File: src/rtl/adc_lvds_capture.sv
// adc_lvds_capture
//   Conversion sequencer and deserializer for the eight-lane LVDS ADC front
//   end. It strobes CNV_n, waits out the conversion time, clocks SAMPLE_BITS
//   SCK periods while shifting in every SDO lane MSB first, then writes one
//   packed word per conversion into the acquisition FIFO.
//
//   Optional build macro: ADC_TEST_PATTERN_EN. When it is defined and
//   i_debug_en is high at push time, lane k carries {k[3:0], index[11:0]}
//   instead of captured data.
//
// Ports
//   clk, rst_n        MIG ui clock; synchronous active-low reset
//   i_start           one-cycle start pulse; accepted only in idle with i_calib_done
//   i_samples_count   conversions per run, latched at start
//   i_calib_done      DDR3 calibration complete
//   i_debug_en        test-pattern select (pattern build only)
//   i_fifo_full       FIFO full; sampled only at push time
//   o_ADC_CNV_n       convert strobe, active low, 4 identical bits
//   o_ADC_SCK         serial clock, 4 identical bits
//   i_ADC_SDO         serial data, one bit per lane
//   o_data            packed word, lane k at [SB*k +: SB]
//   o_rdy             one-cycle FIFO write enable, aligned with o_data
//   o_busy            high from accepted start until finish
//   o_finished        one-cycle end-of-run pulse
//   o_overflow        sticky: a word was dropped because the FIFO was full

// Per-lane MSB-first shift register.
module adc_lvds_lane #(
  parameter int SAMPLE_BITS = 16
) (
  input  logic                   clk,
  input  logic                   rst_n,
  input  logic                   i_shift,
  input  logic                   i_sdo,
  output logic [SAMPLE_BITS-1:0] o_sr
);
  logic [SAMPLE_BITS-1:0] r_sr;

  always_ff @(posedge clk) begin
    if (!rst_n)       r_sr <= '0;
    else if (i_shift) r_sr <= {r_sr[SAMPLE_BITS-2:0], i_sdo};
  end

  assign o_sr = r_sr;
endmodule

module adc_lvds_capture #(
  parameter int N_LANES     = 8,
  parameter int SAMPLE_BITS = 16,
  parameter int SCK_DIV     = 2,
  parameter int T_CNV       = 4,
  parameter int T_CONV      = 60
) (
  input  logic                           clk,
  input  logic                           rst_n,
  input  logic                           i_start,
  input  logic [31:0]                    i_samples_count,
  input  logic                           i_calib_done,
  input  logic                           i_debug_en,
  input  logic                           i_fifo_full,
  output logic [3:0]                     o_ADC_CNV_n,
  output logic [3:0]                     o_ADC_SCK,
  input  logic [N_LANES-1:0]             i_ADC_SDO,
  output logic [N_LANES*SAMPLE_BITS-1:0] o_data,
  output logic                           o_rdy,
  output logic                           o_busy,
  output logic                           o_finished,
  output logic                           o_overflow
);
  localparam int BW = (SAMPLE_BITS > 1) ? $clog2(SAMPLE_BITS) : 1;
  localparam logic [31:0]   CNV_LAST  = 32'(T_CNV - 1);
  localparam logic [31:0]   CONV_LAST = 32'(T_CONV - 1);
  localparam logic [31:0]   HALF_LAST = 32'(SCK_DIV - 1);
  localparam logic [BW-1:0] BIT_LAST  = BW'(SAMPLE_BITS - 1);

  typedef enum logic [2:0] {S_IDLE, S_CNV, S_WAIT, S_SHIFT, S_PUSH, S_DONE} state_t;

  state_t r_state, w_next;

  logic        r_cnv_n, r_sck, r_rdy, r_busy, r_fin, r_ovf;
  logic [31:0] r_cnt;        // cycles in CNV/WAIT, half-period cycles in SHIFT
  logic [BW-1:0] r_bit;      // falling SCK edges seen in this conversion
  logic [31:0] r_remaining;
  logic [31:0] r_idx;
  logic [N_LANES-1:0][SAMPLE_BITS-1:0] r_data, w_sr, w_word;

  logic w_accept, w_half_end, w_fall;

  assign w_accept   = i_start && i_calib_done;
  assign w_half_end = (r_cnt == HALF_LAST);
  // The edge that takes SCK high->low is also the SDO sampling edge.
  assign w_fall     = (r_state == S_SHIFT) && r_sck && w_half_end;

  // Next-state logic
  always_comb begin
    w_next = r_state;
    case (r_state)
      S_IDLE:  if (w_accept) w_next = (i_samples_count == 32'd0) ? S_DONE : S_CNV;
      S_CNV:   if (r_cnt == CNV_LAST)  w_next = S_WAIT;
      S_WAIT:  if (r_cnt == CONV_LAST) w_next = S_SHIFT;
      S_SHIFT: if (w_fall && (r_bit == BIT_LAST)) w_next = S_PUSH;
      S_PUSH:  w_next = (r_remaining <= 32'd1) ? S_DONE : S_CNV;
      S_DONE:  w_next = S_IDLE;
      default: w_next = S_IDLE;
    endcase
  end

  always_ff @(posedge clk) begin
    if (!rst_n) r_state <= S_IDLE;
    else        r_state <= w_next;
  end

  // Lane shift registers and push-word selection
  for (genvar k = 0; k < N_LANES; k++) begin : g_lane
    adc_lvds_lane #(.SAMPLE_BITS(SAMPLE_BITS)) u_lane (
      .clk     (clk),
      .rst_n   (rst_n),
      .i_shift (w_fall),
      .i_sdo   (i_ADC_SDO[k]),
      .o_sr    (w_sr[k])
    );
`ifdef ADC_TEST_PATTERN_EN
    localparam logic [3:0] LANE_ID = 4'(k);
    assign w_word[k] = i_debug_en ? SAMPLE_BITS'({LANE_ID, r_idx[11:0]}) : w_sr[k];
`else
    assign w_word[k] = w_sr[k];
`endif
  end

`ifndef ADC_TEST_PATTERN_EN
  logic w_unused_dbg;
  assign w_unused_dbg = i_debug_en;
`endif

  // Datapath; pad outputs are registered off the next state so they line
  // up exactly with the state they belong to.
  always_ff @(posedge clk) begin
    if (!rst_n) begin
      r_cnv_n     <= 1'b1;
      r_sck       <= 1'b0;
      r_cnt       <= '0;
      r_bit       <= '0;
      r_remaining <= '0;
      r_idx       <= '0;
      r_data      <= '0;
      r_rdy       <= 1'b0;
      r_busy      <= 1'b0;
      r_fin       <= 1'b0;
      r_ovf       <= 1'b0;
    end else begin
      r_cnv_n <= (w_next != S_CNV);
      r_rdy   <= 1'b0;
      r_fin   <= 1'b0;

      if ((w_next != r_state) || ((r_state == S_SHIFT) && w_half_end))
        r_cnt <= '0;
      else if (r_state inside {S_CNV, S_WAIT, S_SHIFT})
        r_cnt <= r_cnt + 32'd1;

      case (r_state)
        S_IDLE: if (w_accept) begin
          r_remaining <= i_samples_count;
          r_idx       <= '0;
          r_ovf       <= 1'b0;
          r_busy      <= 1'b1;
        end
        S_WAIT: begin
          r_bit <= '0;
          r_sck <= 1'b0;
        end
        S_SHIFT: begin
          if (w_half_end) r_sck <= ~r_sck;
          if (w_fall)     r_bit <= r_bit + BW'(1);
        end
        S_PUSH: begin
          if (!i_fifo_full) begin
            r_data <= w_word;
            r_rdy  <= 1'b1;
          end else begin
            r_ovf  <= 1'b1;
          end
          if (r_remaining != 32'd0) r_remaining <= r_remaining - 32'd1;
          r_idx <= r_idx + 32'd1;
        end
        S_DONE: begin
          r_busy <= 1'b0;
          r_fin  <= 1'b1;
        end
        default: ;
      endcase
    end
  end

  assign o_ADC_CNV_n = {4{r_cnv_n}};
  assign o_ADC_SCK   = {4{r_sck}};
  assign o_data      = r_data;
  assign o_rdy       = r_rdy;
  assign o_busy      = r_busy;
  assign o_finished  = r_fin;
  assign o_overflow  = r_ovf;
endmodule

File: config.mk
export PLATFORM = ihp-sg13g2
export DESIGN_NAME = adc_lvds_capture
export DESIGN_NICKNAME = d
export VERILOG_FILES = /design/src/rtl/adc_lvds_capture.sv
export SDC_FILE = /design/constraint.sdc
export NUM_CORES = 1
export LEC_CHECK = 0
export BUFFER_PORTS_ARGS = -buffer_cell sg13g2_buf_2
export CAP_MARGIN = 15
export CELL_PAD_IN_SITES_DETAIL_PLACEMENT = 2
export CELL_PAD_IN_SITES_GLOBAL_PLACEMENT = 2
export CORE_MARGIN = 25
export CORE_UTILIZATION = 42
export DETAILED_ROUTE_END_ITERATION = 8
export GPL_ROUTABILITY_DRIVEN = 0
export PLACE_DENSITY_LB_ADDON = 0.1
export SYNTH_ARGS = -nofsm -noshare
export SYNTH_HDL_FRONTEND = slang
export SYNTH_SLANG_ARGS = --single-unit
File: constraint.sdc
create_clock -name clk -period 4.18 [get_ports clk]
set_input_delay 0 -clock clk [delete_from_list [all_inputs] [get_ports clk]]
set_output_delay 0 -clock clk [all_outputs]
set_load 0.03 [all_outputs]
# Word-level counts from Yosys, hierarchy flattened
# Cells that the tools add are included.
# totals
ff_bits,333
inputBits,46
out_inout_bits,140
elab_cells,91
# op_classes
addsub,3
n_lt_le_gt_ge,1
eq_ne,16
n_mux,21
bitwise_logic,3
reduce_logical,21
# op_table
op,n
$mux 32,2
$pmux 32 s2,1
$add 32x1->32 const B,1
$eq 32x1->1 const B,1
$eq 32x2->1 const B,1
$eq 32x6->1 const B,1
$le 32x1->1 const B,1
$logic_not 32->1,1
$reduce_bool 32->1,1
$sub 32x1->32 const B,1
$mux 3,6
$pmux 3 s5,1
$ne 2x2->1 const B,5
$reduce_and 2->1,5
$pmux 4 s2,1
$eq 3x2->1 const B,2
$eq 3x3->1 const B,2
$mux 1,6
$pmux 1 s2,3
$reduce_and 3->1,2
$reduce_bool 2->1,3
$logic_and 1x1->1,5
$add 4x1->4 const B,1
$eq 4x4->1 const B,1
9 further kinds,11

# Depth between registers and ports, before layout
# Gate-level depths: netlist of run 1.
# depth
depth_word,9
mapped_depth,11
depth_no_buf,6

# Modules after synthesis
# Synthesis of run 1 repeated with hierarchy kept, for this count alone.
# hier_totals
cells_unflattened,1549
area_unflattened_um2,29177.0
# by_module_without_submodules
module,instances,cells_per_inst,area_each_um2,seq_area_each_um2
adc_lvds_capture,1,1133,18493.8,10042.7
adc_lvds_lane,8,52,1335.4,783.8

# Worst setup path after synthesis of run 1
# No wires, ideal clock.
# synth_path
path_kind,flip-flop to flip-flop
start,register r_cnt[6]
end,register r_cnt[6]
setup_time_ns,0.117
arrival_ns,1.376
path_slack_ns,2.687
stages_incl_launch_ff,10
path_buffers,3
path_cell_list,dfrbpq_1 buf_8 nor4_2 nand4_1 or4_1 a221oi_1 a221oi_1 buf_4 buf_8 and2_1
# synth_between
elab_chain_cells,8
# synth_rtl
element,line,text
start: declaration,81,logic [31:0] r_cnt;
start signal: assignment,158,r_cnt <= r_cnt + 32'd1;
$eq 32x1->1,90,assign w_half_end = (r_cnt == HALF_LAST);
$logic_and 1x1->1,92,assign w_fall = (r_state == S_SHIFT) && r_sck && w_half_end;
$logic_and 1x1->1,101,S_SHIFT: if (w_fall && (r_bit == BIT_LAST)) w_next = S_PUSH;
$mux 3,101,
$pmux 3 s5,97,case (r_state)
$ne 3x3->1,155,if ((w_next != r_state) || ((r_state == S_SHIFT) && w_half_end))
$logic_or 1x1->1,155,
$reduce_or 2->1 (no line),n/a,
# Several ways; a longest one is shown, not always the timed one.
# A chain may end at the register's enable or synchronous reset.

# Final worst setup path of run 1
# layout_path
start,register r_cnt[16]
end,register g_lane[4].u_lane.r_sr[9]
# layout_between
elab_chain_cells,2
# layout_rtl
element,line,text
$eq 32x1->1,90,
$logic_and 1x1->1,92,
end signal: assignment,41,"else if (i_shift) r_sr <= {r_sr[SAMPLE_BITS-2:0], i_sdo};"
end: declaration,37,logic [SAMPLE_BITS-1:0] r_sr;
# Every way passes these cells.

==> implementation parameters, run 1 <==
Parameter                              Value

Clocking
  Library cell used as clock root buffer ... buf_8
  CTS tree ... built
  Post-CTS setup buffers ... 0
  Number of H-tree levels ... 3
  TritonCTS buffer count ... 51
  Quantity of gates resized following cts ... 0
  Latest clock arrival within the worst-skew pair ... 0.34 ns
  Number of sinks driven by the clock tree ... ~330
  Clock-pin slew on the worst setup and hold paths ... 0.03 ns
  Number of buffers on the longest clock path ... 3

Cells and area
  Finished Core Util ... 0.539
  Fin area ... 35100 um2
  Net count reported at finish ... about 2400
  Synthesis-to-finish area growth ... 25.5%
  Non-filler cells, final ... 2329
  FF/Latch Area ... about 16000 um2
  Total of fill cells in the finished design ... 4103
  Number of inserted diodes ... 0
  Area of the multi-input gates ... 10400 um2
  Layout cell share with drive strength beyond 1 ... 0.109

Placement
  Number of port buffers ... between 150 and 200
  Worst slack at placement ... around 1.5 ns
  Detailed placement HPWL ... 48.8 mm
  Inst Count DP ... 2229
  Placed instance area ... 32000 um2

Yosys
  Compound-Gate Fraction of Synth Area ... 0.122
  Netlist area before placement ... 28000 um2
  Most used standard cells in the synthesized netlist ... nand2_1, dfrbpq_1, a21oi_1, buf_1, nor2_1
  Count of synthesis-stage warnings from yosys ... 1
  Cells taking the most area after synthesis ... dfrbpq_1, nand2_1, a21oi_1
  Share of the yosys chip area belonging to registers ... 0.583
  Mapped Avg Cell Area ... 16.6 um2
  Simple-Gate Fraction of Synth Area ... 0.223
  Number of flip-flops and latches in the synthesized netlist ... approximately 330
  Share of synthesized area spent on multiplexers ... 0.00519
  Yosys top cell area share ... 0.583
  Post-synth top area cell ... dfrbpq_1
  Count of distinct cell types in the synthesized netlist ... 35
  Largest family of logic cells by synthesized area ... simple AND/OR/NAND/NOR gates
  Primary FF master, synth ... dfrbpq_1
  Post-synthesis share of cell area spent on xor and xnor gates ... 0.0192
  Cell with the most instances after synthesis ... nand2_1
  Number of instances in the synthesized netlist ... 1690

Critical path
  CP Data Required Time ... 4.38 ns
  Crit path max fanout ... 8
  Element type at the critical path start ... register
  Library cell appearing most often on the critical path ... buf_1
  CP arrival ... 2.86 ns
  Slowest stage cell on the critical path ... nor4_1
  Crit path largest cell delay ... 0.73 ns
  Type of the worst setup path ... register to register
  Endpoint type of the worst setup path ... register
  Critical path buffer and inverter count ... 3
  CP cell instances ... nor4_1 > nand4_1 > nor4_1 > buf_1 > buf_1 > buf_1 > nand2_1 > a21oi_1
  Category of cells accounting for the largest share of critical-path delay ... simple AND/OR/NAND/NOR gates
  Flop-to-flop setup slack ... 1.51 ns

Routing
  Routed WL ... 65.2 mm
  Vias after detailed routing ... 12800
  DR vias/cell ... 5.51
  Number of detailed-routing iterations run before antenna repair ... 4
  Detailed router's first-iteration violation count ... just under 600
  Detailed-route DRC error count ... 0
  Residual antenna-violating net count after detailed routing ... 0
  Average wire length per cell after detail routing ... 28.0 um

STA
  Setup repair after global routing missed its margin ... no
  Headroom to the max-slew limit ... 0.693
  Finish-stage setup viols ... 0
  Minimum clock period after layout ... 2.67 ns
  Worst Max-Slew Pin Slew ... 0.770 ns
  Post-Route Setup TNS ... 0 ns
  Worst path setup slack after routing ... approximately 1.5 ns
  Number of endpoints with negative hold slack in the final report ... 0
  Post-route clock period utilization ... 0.638
  Slew Limit Fails ... 0
  Setup Skew ... 0.0179 ns
  Achievable Freq ... between 300 and 400 MHz
  Max-fanout violation count ... 0

Die
  Num rows ... 67
  Ports ... between 150 and 200
  Horiz. Die Dim ... 308 um
  DIE HEIGHT ... approximately 310 um
  Initial standard-cell utilization of the core ... 0.430
  Tapcells ... 0
  Area of the core ... 65200 um2
  Floorplan die area ... 95000 um2

Power and ir drop
  Cell area power density ... between 200 and 250 nW/um2
  Leak pwr ... between 1500 and 2000 nW
  Maximum ir drop on the vdd rail ... 8270 uV

Run status
  Result of the run ... completed

GRT
  Number of global-route vias before repair ... ~14000
  Wire length of the first global-routing pass ... 102 mm
  Gr ovfl total ... 0
  Maximum number of pins on one net before global-route repair ... 9
  Initial antenna violation count ... 0
  Global-route usage over all layers ... 0.0905

Worst hold path
  Tightest Hold Check Type ... input port to register

Flow run
  MaxCap Viol Count ... 0
-- sequential cells by signal (all words and copies together) (netlist names), 3 cells and up --
signal / count
r_bit: 4
r_remaining: 32
g_lane.u_lane.o_sr: 128
r_cnt: 32
r_state: 3
o_data: 128
-- through the flow --
step	power (W)	hold WS [ns]
6_report	0.00738	0.111
5_1_grt	0.00757	0.130
4_1_cts	0.00741	0.0867
3_5_place_dp	0.00457	0.188
3_3_place_gp	0.00457	0.180
2_1_floorplan	0.00452	0.0865
-- path summary, 6_finish.rpt --
path	start	endpoint	depth (start not counted)
setup / recovery	r_cnt[16]	g_lane[4].u_lane.o_sr[9]	8
hold / removal	i_start	o_busy	6
setup reg to reg	r_cnt[16]	g_lane[4].u_lane.o_sr[9]	8
hold reg to reg	g_lane[4].u_lane.o_sr[15]	g_lane[4].u_lane.o_sr[15]	2
-- worst register-to-register path, stage delays in order (launching register included) --
cell and delay, ns:
dfrbpq_1 0.21, nor4_1 0.20, nand4_1 0.44, nor4_1 0.73, buf_1 0.31, buf_1 0.21
buf_1 0.21, nand2_1 0.12, a21oi_1 0.09
-- report_power, final --
part | switching, W | total [W] | internal [W]
clock | 0.000966 | 0.00280 | 0.00183
combinational | 0.000154 | 0.000226 | 0.0000725
sequential | 0.0000114 | 0.00435 | 0.00434
-- cell type report --
class / count / share of cell area
flip-flops and latches: 333 / 0.464
multi-input cells: 1198 / 0.295
repair buffers: 386 / 0.100
tie cells: 333 / 0.0688
clock buffers: 58 / 0.0687
inverters: 21 / 0.00325
-- cells in the final DEF (no fill, tap or decap), drive strengths merged --
cell type	n
nor2	49
nor4	27
nand3	22
a221oi	4
xor2	17
nor3	27
or2	2
mux2	8
or4	4
buf	402
o21ai	40
a22oi	4
tiehi	333
nand2	559
and3	1
nor2b	7
inv	21
and4	4
dfrbpq	333
nand2b	12
and2	43
dlygate4sd3	42
or3	6
a21oi	315
xnor2	20
a21o	8
nand3b	3
nand4	16
-- cell families (layout without fill, tap and decap cells) --
family / count (synthesis) / after routing
AO/OA/AOI/OAI: 371 / 371
flip-flops: 333 / 333
XOR/XNOR: 37 / 37
AND/OR/NAND/NOR: 782 / 782
multiplexers: 8 / 8
other: 1 / 333
buffers and inverters: 158 / 465
-- routing by layer --
metal | routed length (um) | track usage | vias to the layer above | part of all wire
Metal1 | - | - | 6794 | -
Metal2 | 38300 | 0.244 | 5910 | 0.59
Metal3 | 26100 | 0.129 | 119 | 0.40
Metal4 | 802 | 0.00127 | 0 | 0.012
Metal5 | 0 | 0 | - | 0
-- repair_timing --
item	CTS	global route
setup endpoints to repair	0	0
endpoints found under the hold margin	48	0
hold buffers	42	0
Power figures use the tool's default switching activity.
==> run 2, diff against run 1 <==
--- a/config.mk
+++ b/config.mk
@@ -10,7 +10,7 @@
 export CELL_PAD_IN_SITES_DETAIL_PLACEMENT = 2
 export CELL_PAD_IN_SITES_GLOBAL_PLACEMENT = 2
 export CORE_MARGIN = 25
-export CORE_UTILIZATION = 42
+export CORE_UTILIZATION = 39
 export DETAILED_ROUTE_END_ITERATION = 8
 export GPL_ROUTABILITY_DRIVEN = 0
 export PLACE_DENSITY_LB_ADDON = 0.1
==> constraint.sdc (replaced) <==
create_clock -name clk -period 2.6 [get_ports clk]
set_input_delay 0 -clock clk [delete_from_list [all_inputs] [get_ports clk]]
set_output_delay 0 -clock clk [all_outputs]
set_load 0.03 [all_outputs]
==> run 2 against run 1 <==
Net effect:
- largest cell class unchanged
- highest routed layer unchanged
- routed wire length shrank 2.0%
- combinational power grew 61%
- sequential power grew 61%
- fmax grew 30%
- via count shrank 1.7%
- utilization shrank 4.0 points
==> implementation parameters, run 2 (synthesis gave the netlist of run 1 again) <==
Parameter                              Value

Run status
  Result of the run ... completed (unchanged)

Routing
  Detailed router's first-iteration violation count ... 552 (was 593)
  DR vias/cell ... 5.37 (was 5.51)
  DR WL Metal4 ... 306 um (was 802 um)
  Residual antenna-violating net count after detailed routing ... 0 (unchanged)
  DRT Metal2 WL ... 37.7 mm (was 38.3 mm)
  Wire length on Metal3 ... 25.8 mm (was 26.1 mm)
  Number of detailed-routing iterations run before antenna repair ... 4 (unchanged)
  Routed WL ... 63.9 mm (was 65.2 mm)
  Average wire length per cell after detail routing ... 27.2 um (was 28.0 um)
  Detailed-route DRC error count ... 0 (unchanged)
  Vias after detailed routing ... 12600 (was 12800)

Critical path
  Crit path max fanout ... 8 (unchanged)
  Terminus of the critical flop-to-flop path ... g_lane[6].u_lane.o_sr[12] (was g_lane[4].u_lane.o_sr[9])
  CP Data Required Time ... 2.81 ns (was 4.38 ns)
  Critical path buffer and inverter count ... 4 (was 3)
  Crit path largest cell delay ... 0.32 ns (was 0.73 ns)
  Slowest stage cell on the critical path ... nand4_1 (was nor4_1)
  Library cell appearing most often on the critical path ... buf_1 (unchanged)
  CP cell instances ... nor4_1 > nand4_1 > buf_1 > nor4_2 > nand3_1 > buf_2 > buf_1 > buf_1 > nand2_1 > a21oi_1 (was nor4_1 > nand4_1 > nor4_1 > buf_1 > buf_1 > buf_1 > nand2_1 > a21oi_1)
  CP arrival ... 2.26 ns (was 2.86 ns)
  Startpoint of the worst-slack reg-to-reg timing path ... r_cnt[10] (was r_cnt[16])
  CP startpoint ... r_cnt[10] (was r_cnt[16])
  Endpoint type of the worst setup path ... register (unchanged)
  Category of cells accounting for the largest share of critical-path delay ... simple AND/OR/NAND/NOR gates (unchanged)
  Element type at the critical path start ... register (unchanged)
  Type of the worst setup path ... register to register (unchanged)
  Flop-to-flop setup slack ... 0.55 ns (was 1.51 ns)
  Worst-case reg-to-reg path depth ... 10 (was 8)

Cells and area
  Finished Core Util ... 0.499 (was 0.539)
  Synthesis-to-finish area growth ... 26.1% (was 25.5%)
  Net count reported at finish ... 2387 (was 2370)
  Most common cell after layout, fill and taps aside ... nand2_1 (unchanged)
  Layout cell share with drive strength beyond 1 ... 0.113 (was 0.109)
  Highest-count cells in the layout ignoring fill and taps ... nand2_1, dfrbpq_1, tiehi (unchanged)
  Number of inserted diodes ... 0 (unchanged)

Flow run
  MaxCap Viol Count ... 0 (unchanged)

Power and ir drop
  Psw ... 0.00182 W (was 0.00113 W)
  Internal power of the cells ... 0.0100 W (was 0.00624 W)
  Cell area power density ... 336 nW/um2 (was 210 nW/um2)
  Leak pwr ... 2340 nW (was 1990 nW)
  Sequential fraction of design power ... 0.589 (was 0.590)
  Maximum ir drop on the vdd rail ... 9240 uV (was 8270 uV)
  Comb power frac ... 0.031 (about the same)
  Share of power burned in the clock network ... 0.380 (about the same)
  Sw frac ... 0.154 (was 0.153)

Clocking
  Number of H-tree levels ... 3 (unchanged)
  TritonCTS buffer count ... 51 (unchanged)
  Clock-pin slew on the worst setup and hold paths ... 0.03 ns (about the same)
  Post-CTS setup buffers ... 0 (unchanged)
  CTS tree ... built (unchanged)
  Library cell used as clock root buffer ... buf_8 (unchanged)
  Number of buffers on the longest clock path ... 3 (unchanged)
  Quantity of gates resized following cts ... 0 (unchanged)
  Number of sinks driven by the clock tree ... 333 (unchanged)
  Latest clock arrival within the worst-skew pair ... 0.34 ns (about the same)

Die
  Horiz. Die Dim ... 318 um (was 308 um)
  Initial standard-cell utilization of the core ... 0.396 (was 0.430)
  Floorplan die area ... 101000 um2 (was 95000 um2)
  Ports ... 186 (unchanged)
  Area of the core ... 70700 um2 (was 65200 um2)
  Num rows ... 70 (was 67)
  DIE HEIGHT ... 318 um (was 308 um)
  Tapcells ... 0 (unchanged)

STA
  Worst path setup slack after routing ... 0.548 ns (was 1.51 ns)
  Headroom to the max-slew limit ... 0.845 (was 0.693)
  Number of endpoints with negative hold slack in the final report ... 0 (unchanged)
  Setup Skew ... 0.0116 ns (was 0.0179 ns)
  Achievable Freq ... 487 MHz (was 375 MHz)
  Minimum clock period after layout ... 2.05 ns (was 2.67 ns)
  Post-Route Setup TNS ... 0 ns (unchanged)
  Slew Limit Fails ... 0 (unchanged)
  Post-route clock period utilization ... 0.789 (was 0.638)
  Worst Max-Slew Pin Slew ... 0.389 ns (was 0.770 ns)
  Setup repair after global routing missed its margin ... no (unchanged)
  Finish-stage setup viols ... 0 (unchanged)
  Max-fanout violation count ... 0 (unchanged)

Worst hold path
  Tightest Hold Check Type ... input port to register (unchanged)
  End point of the most critical hold path ... o_busy (unchanged)
  Startpoint of the most critical hold path ... i_start (unchanged)
  Number of cells on the worst hold path ... 6 (unchanged)

Placement
  Number of port buffers ... 184 (unchanged)
  Worst slack at placement ... 0.518 ns (was 1.49 ns)
  Detailed placement HPWL ... 49.5 mm (was 48.8 mm)

GRT
  Maximum number of pins on one net before global-route repair ... 9 (unchanged)
  Global-route usage over all layers ... 0.0827 (was 0.0905)
  Number of global-route vias before repair ... 14300 (about the same)
  Initial antenna violation count ... 0 (unchanged)
  Wire length of the first global-routing pass ... 102 mm (about the same)
  Gr ovfl total ... 0 (unchanged)
[run 2: changes by cell type in the layout (fill, tap and decap cells not counted), sizes merged]
cell  before  now
buf      402  419
[run 2: how the worst max path moves through the flow]
stage | end | depth (start not counted)
4_1_cts | r_cnt[30] | 8
6_report | g_lane[6].u_lane.o_sr[12] | 10
3_5_place_dp | r_cnt[30] | 8
2_1_floorplan | r_cnt[6] | 9
3_3_place_gp | g_lane[6].u_lane.o_sr[8] | 10
5_1_grt | r_cnt[17] | 8
[run 2: worst min-delay path, stage by stage]
cell	delay [ns]
buf_2	0.06
and2_1	0.09
nand2_1	0.07
nor2_1	0.08
a21oi_1	0.06
nor2_1	0.04
[run 2: timing repair]
| action | CTS | global route |
|---|---|---|
| endpoints found under the hold margin | 47 | 0 |
| setup endpoints to repair | 0 | 0 |
| hold buffers | 42 | 0 |
[run 2: power by group through the flow]
stage               Combinational (W)  Clock [W]  Sequential (W)
global placement             0.000303          0         0.00705
finish                       0.000363    0.00451         0.00699
CTS                          0.000351    0.00457         0.00699
detailed placement           0.000311          0         0.00705
floorplan                    0.000223          0         0.00704
global route                 0.000410    0.00477         0.00699
[run 2: routing by layer]
| metal | GRT usage | vias up | share of wire |
|---|---|---|---|
| Metal1 | - | 6837 | - |
| Metal5 | 0 | - | 0 |
| Metal2 | 0.219 | 5709 | 0.59 |
| Metal3 | 0.121 | 56 | 0.40 |
| Metal4 | 0 | 0 | 0.0048 |
[run 2: final cells by class]
| cell class | count | area [um2] |
|---|---|---|
| tie cells | 333 | 2420 |
| inverters | 21 | 114 |
| flip-flops and latches | 333 | 16300 |
| repair buffers | 403 | 3680 |
| multi-input cells | 1198 | 10400 |
| clock buffers | 58 | 2410 |
| fillers | 4486 | 35500 |
[run 2: per-stage QoR]
| step | total power (W) | std cells | hold WS (ns) | area (um2) |
|---|---|---|---|---|
| floorplan | 0.00727 | 2022 | 0.0865 | 30400 |
| global placement | 0.00735 | 2246 | 0.179 | 32200 |
| detailed placement | 0.00736 | 2246 | 0.184 | 32200 |
| CTS | 0.0119 | 2346 | 0.0594 | 35300 |
| global route | 0.0122 | 2346 | 0.0874 | 35300 |
| finish | 0.0119 | 2346 | 0.0893 | 35300 |
==> run 3, diff against run 2 <==
--- a/config.mk
+++ b/config.mk
@@ -5,6 +5,7 @@
 export SDC_FILE = /design/constraint.sdc
 export NUM_CORES = 1
 export LEC_CHECK = 0
+export ABC_AREA = 1
 export BUFFER_PORTS_ARGS = -buffer_cell sg13g2_buf_2
 export CAP_MARGIN = 15
 export CELL_PAD_IN_SITES_DETAIL_PLACEMENT = 2
==> constraint.sdc (replaced) <==
create_clock -name clk -period 2.1 [get_ports clk]
set_input_delay 0 -clock clk [delete_from_list [all_inputs] [get_ports clk]]
set_output_delay 0 -clock clk [all_outputs]
set_load 0.03 [all_outputs]
==> run 3 against run 2 <==
Net effect:
- sequential power is 24% higher
- synthesized cell count is 3.0% lower
- sequential share of layout area is 0.63 points higher
- utilization up 0.86 points
- first-iteration DRC count rose by 0.18%
- clock power is 23% higher
- routed wire length is 4.8% lower
- setup slack lost 0.37 ns
- die area is 2.7% lower
==> implementation parameters, run 3 <==
Parameter                              Value

Run status
  Result of the run ... completed (unchanged)

STA
  Setup repair after global routing missed its margin ... yes (was no)
  Worst path setup slack after routing ... 0.176 ns (was 0.548 ns)
  Achievable Freq ... 520 MHz (was 487 MHz)
  Max-fanout violation count ... 0 (unchanged)
  Minimum clock period after layout ... 1.92 ns (was 2.05 ns)
  Worst Max-Slew Pin Slew ... 0.330 ns (was 0.389 ns)
  Headroom to the max-slew limit ... 0.868 (was 0.845)
  Post-route clock period utilization ... 0.916 (was 0.789)
  Number of endpoints with negative hold slack in the final report ... 0 (unchanged)
  Slew Limit Fails ... 0 (unchanged)
  Setup Skew ... 0.0103 ns (was 0.0116 ns)
  Finish-stage setup viols ... 0 (unchanged)

Flow run
  MaxCap Viol Count ... 0 (unchanged)

Yosys
  Most used standard cells in the synthesized netlist ... dfrbpq_1, o21ai_1, a21oi_1, inv_1, buf_1 (was nand2_1, dfrbpq_1, a21oi_1, buf_1, nor2_1)
  Count of distinct cell types in the synthesized netlist ... 34 (was 35)
  Number of flip-flops and latches in the synthesized netlist ... 333 (unchanged)
  Cells taking the most area after synthesis ... dfrbpq_1, o21ai_1, a21oi_1 (was dfrbpq_1, nand2_1, a21oi_1)
  Compound-Gate Fraction of Synth Area ... 0.210 (was 0.122)
  Count of synthesis-stage warnings from yosys ... 1 (unchanged)
  Largest family of logic cells by synthesized area ... compound AO/OA/AOI/OAI gates (was simple AND/OR/NAND/NOR gates)
  Cell with the most instances after synthesis ... dfrbpq_1 (was nand2_1)
  Netlist area before placement ... 27100 um2 (was 28000 um2)
  Post-synthesis share of cell area spent on xor and xnor gates ... 0.00803 (was 0.0192)
  Post-synth top area cell ... dfrbpq_1 (unchanged)
  Yosys top cell area share ... 0.602 (was 0.583)
  Primary FF master, synth ... dfrbpq_1 (unchanged)
  Simple-Gate Fraction of Synth Area ... 0.0935 (was 0.223)
  Number of instances in the synthesized netlist ... 1639 (was 1690)
  Share of synthesized area spent on multiplexers ... 0 (was 0.00519)
  Mapped Avg Cell Area ... 16.5 um2 (was 16.6 um2)
  Share of the yosys chip area belonging to registers ... 0.602 (was 0.583)

Power and ir drop
  Cell area power density ... 424 nW/um2 (was 336 nW/um2)
  Psw ... 0.00227 W (was 0.00182 W)
  Comb power frac ... 0.035 (was 0.031)
  Sw frac ... 0.154 (about the same)
  Share of power burned in the clock network ... 0.377 (was 0.380)
  Maximum ir drop on the vdd rail ... 8240 uV (was 9240 uV)
  Leak pwr ... 2240 nW (was 2340 nW)
  Internal power of the cells ... 0.0125 W (was 0.0100 W)
  Sequential fraction of design power ... 0.588 (was 0.589)

Routing
  DR vias/cell ... 5.34 (was 5.37)
  Residual antenna-violating net count after detailed routing ... 0 (unchanged)
  Vias after detailed routing ... 12400 (was 12600)
  Routed WL ... 60.8 mm (was 63.9 mm)
  Number of detailed-routing iterations run before antenna repair ... 4 (unchanged)
  Detailed router's first-iteration violation count ... 553 (was 552)
  Detailed-route DRC error count ... 0 (unchanged)
  Average wire length per cell after detail routing ... 26.2 um (was 27.2 um)

Die
  Horiz. Die Dim ... 314 um (was 318 um)
  Tapcells ... 0 (unchanged)
  Initial standard-cell utilization of the core ... 0.395 (was 0.396)
  Floorplan die area ... 98400 um2 (was 101000 um2)
  Ports ... 186 (unchanged)
  Num rows ... 69 (was 70)
  DIE HEIGHT ... 314 um (was 318 um)
  Area of the core ... 68600 um2 (was 70700 um2)

Clocking
  CTS tree ... built (unchanged)
  TritonCTS buffer count ... 51 (unchanged)
  Number of H-tree levels ... 3 (unchanged)
  Number of sinks driven by the clock tree ... 333 (unchanged)
  Post-CTS setup buffers ... 0 (unchanged)
  Latest clock arrival within the worst-skew pair ... 0.34 ns (about the same)
  Number of buffers on the longest clock path ... 3 (unchanged)
  Library cell used as clock root buffer ... buf_8 (unchanged)
  Clock-pin slew on the worst setup and hold paths ... 0.03 ns (about the same)

GRT
  Global-route usage over all layers ... 0.0803 (was 0.0827)
  Initial antenna violation count ... 0 (unchanged)
  Gr ovfl total ... 0 (unchanged)
  Wire length of the first global-routing pass ... 95.1 mm (was 102 mm)
  Number of global-route vias before repair ... 13900 (was 14300)
  Maximum number of pins on one net before global-route repair ... 9 (unchanged)

Cells and area
  Highest-count cells in the layout ignoring fill and taps ... dfrbpq_1, tiehi, o21ai_1 (was nand2_1, dfrbpq_1, tiehi)
  Area of the multi-input gates ... 8460 um2 (was 10400 um2)
  Number of inserted diodes ... 0 (unchanged)
  Net count reported at finish ... 2362 (was 2387)
  Layout cell share with drive strength beyond 1 ... 0.129 (was 0.113)
  Synthesis-to-finish area growth ... 28.4% (was 26.1%)
  Fin area ... 34800 um2 (was 35300 um2)
  Total of fill cells in the finished design ... 4381 (was 4486)
  FF/Latch Area ... 16300 um2 (unchanged)

Placement
  Worst slack at placement ... 0.0456 ns (was 0.518 ns)
  Detailed placement HPWL ... 46.6 mm (was 49.5 mm)
  Placed instance area ... 31700 um2 (was 32200 um2)
  Number of port buffers ... 184 (unchanged)

Critical path
  Element type at the critical path start ... register (unchanged)
  CP Data Required Time ... 2.31 ns (was 2.81 ns)
  CP arrival ... 2.14 ns (was 2.26 ns)
  Type of the worst setup path ... register to register (unchanged)
  Endpoint type of the worst setup path ... register (unchanged)
  Crit path max fanout ... 7 (was 8)

Worst hold path
  Tightest Hold Check Type ... input port to register (unchanged)
[run 3: cell types whose count changed after synthesis, moves of 7 or more]
cell,previous run,this run
nor2_1,47,70
and2_1,43,5
xor2_1,17,1
buf_1,91,106
mux2_1,8,0
nand3_1,22,34
nor4_1,21,29
o21ai_1,40,310
nand2_1,559,67
nand2_2,0,7
inv_1,21,250
buf_2,34,7
[run 3: what timing repair did]
action	4_1_cts	5_1_grt
setup endpoints to repair	0	120
gates resized for setup	0	11
hold buffers	43	0
endpoints found under the hold margin	43	0
[run 3: path summary, 6_finish.rpt]
kind,startpoint,to,slack (ns),cells past startpoint
setup / recovery,r_remaining[0],r_remaining[22],0.18,16
setup reg to reg,r_remaining[0],r_remaining[22],0.18,16
hold / removal,i_samples_count[16],r_remaining[16],0.03,5
hold reg to reg,o_data[102],o_data[102],0.28,2
[run 3: cell families (layout without fill, tap and decap cells)]
kind of cell,count (synthesis),after routing
buffers and inverters,375,725
AO/OA/AOI/OAI,626,626
AND/OR/NAND/NOR,289,289
other,1,333
XOR/XNOR,15,15
flip-flops,333,333
[run 3: critical path: stages, from the launching register on]
cell	delay, ns
dfrbpq_1	0.20
inv_2	0.06
nand3b_1	0.15
nand2b_1	0.18
nor2_1	0.13
nand2_2	0.09
inv_1	0.06
nand2_2	0.06
inv_2	0.06
nand2_2	0.11
nor3_1	0.11
nor2_1	0.11
buf_1	0.17
buf_1	0.15
nand2_1	0.05
nand2_1	0.05
a21oi_1	0.07
[run 3: metal layers]
layer   vias up  wire [um]  track usage
Metal4        0        297            0
Metal1     6753          -            -
Metal2     5576      35000        0.208
Metal3       76      25500        0.122
Metal5        -          0            0
[run 3: power by group through the flow]
stage          registers (W)  clock network [W]  logic (W)
2_1_floorplan        0.00874                  0   0.000303
3_3_place_gp         0.00874                  0   0.000434
3_5_place_dp         0.00875                  0   0.000444
4_1_cts              0.00867            0.00564   0.000495
5_1_grt              0.00867            0.00589   0.000581
6_report             0.00867            0.00556   0.000512
[run 3: area by class of cell]
cell class | instances | share of cell area
repair buffers | 411 | 0.109
tie cells | 333 | 0.0694
clock buffers | 58 | 0.0693
flip-flops and latches | 333 | 0.469
inverters | 256 | 0.0404
multi-input cells | 930 | 0.243
[run 3: through the flow]
stage	total power, W	hold WS (ns)	setup TNS, ns	util	instances
4_1_cts	0.0148	0.00148	0	0.507	2321
3_5_place_dp	0.00919	0.221	0	0.462	2220
2_1_floorplan	0.00904	0.123	0	-	1971
6_report	0.0147	0.0289	0	0.507	2321
3_3_place_gp	0.00918	0.219	0	0.461	2219
5_1_grt	0.0151	0.00781	-0.0172	0.507	2321
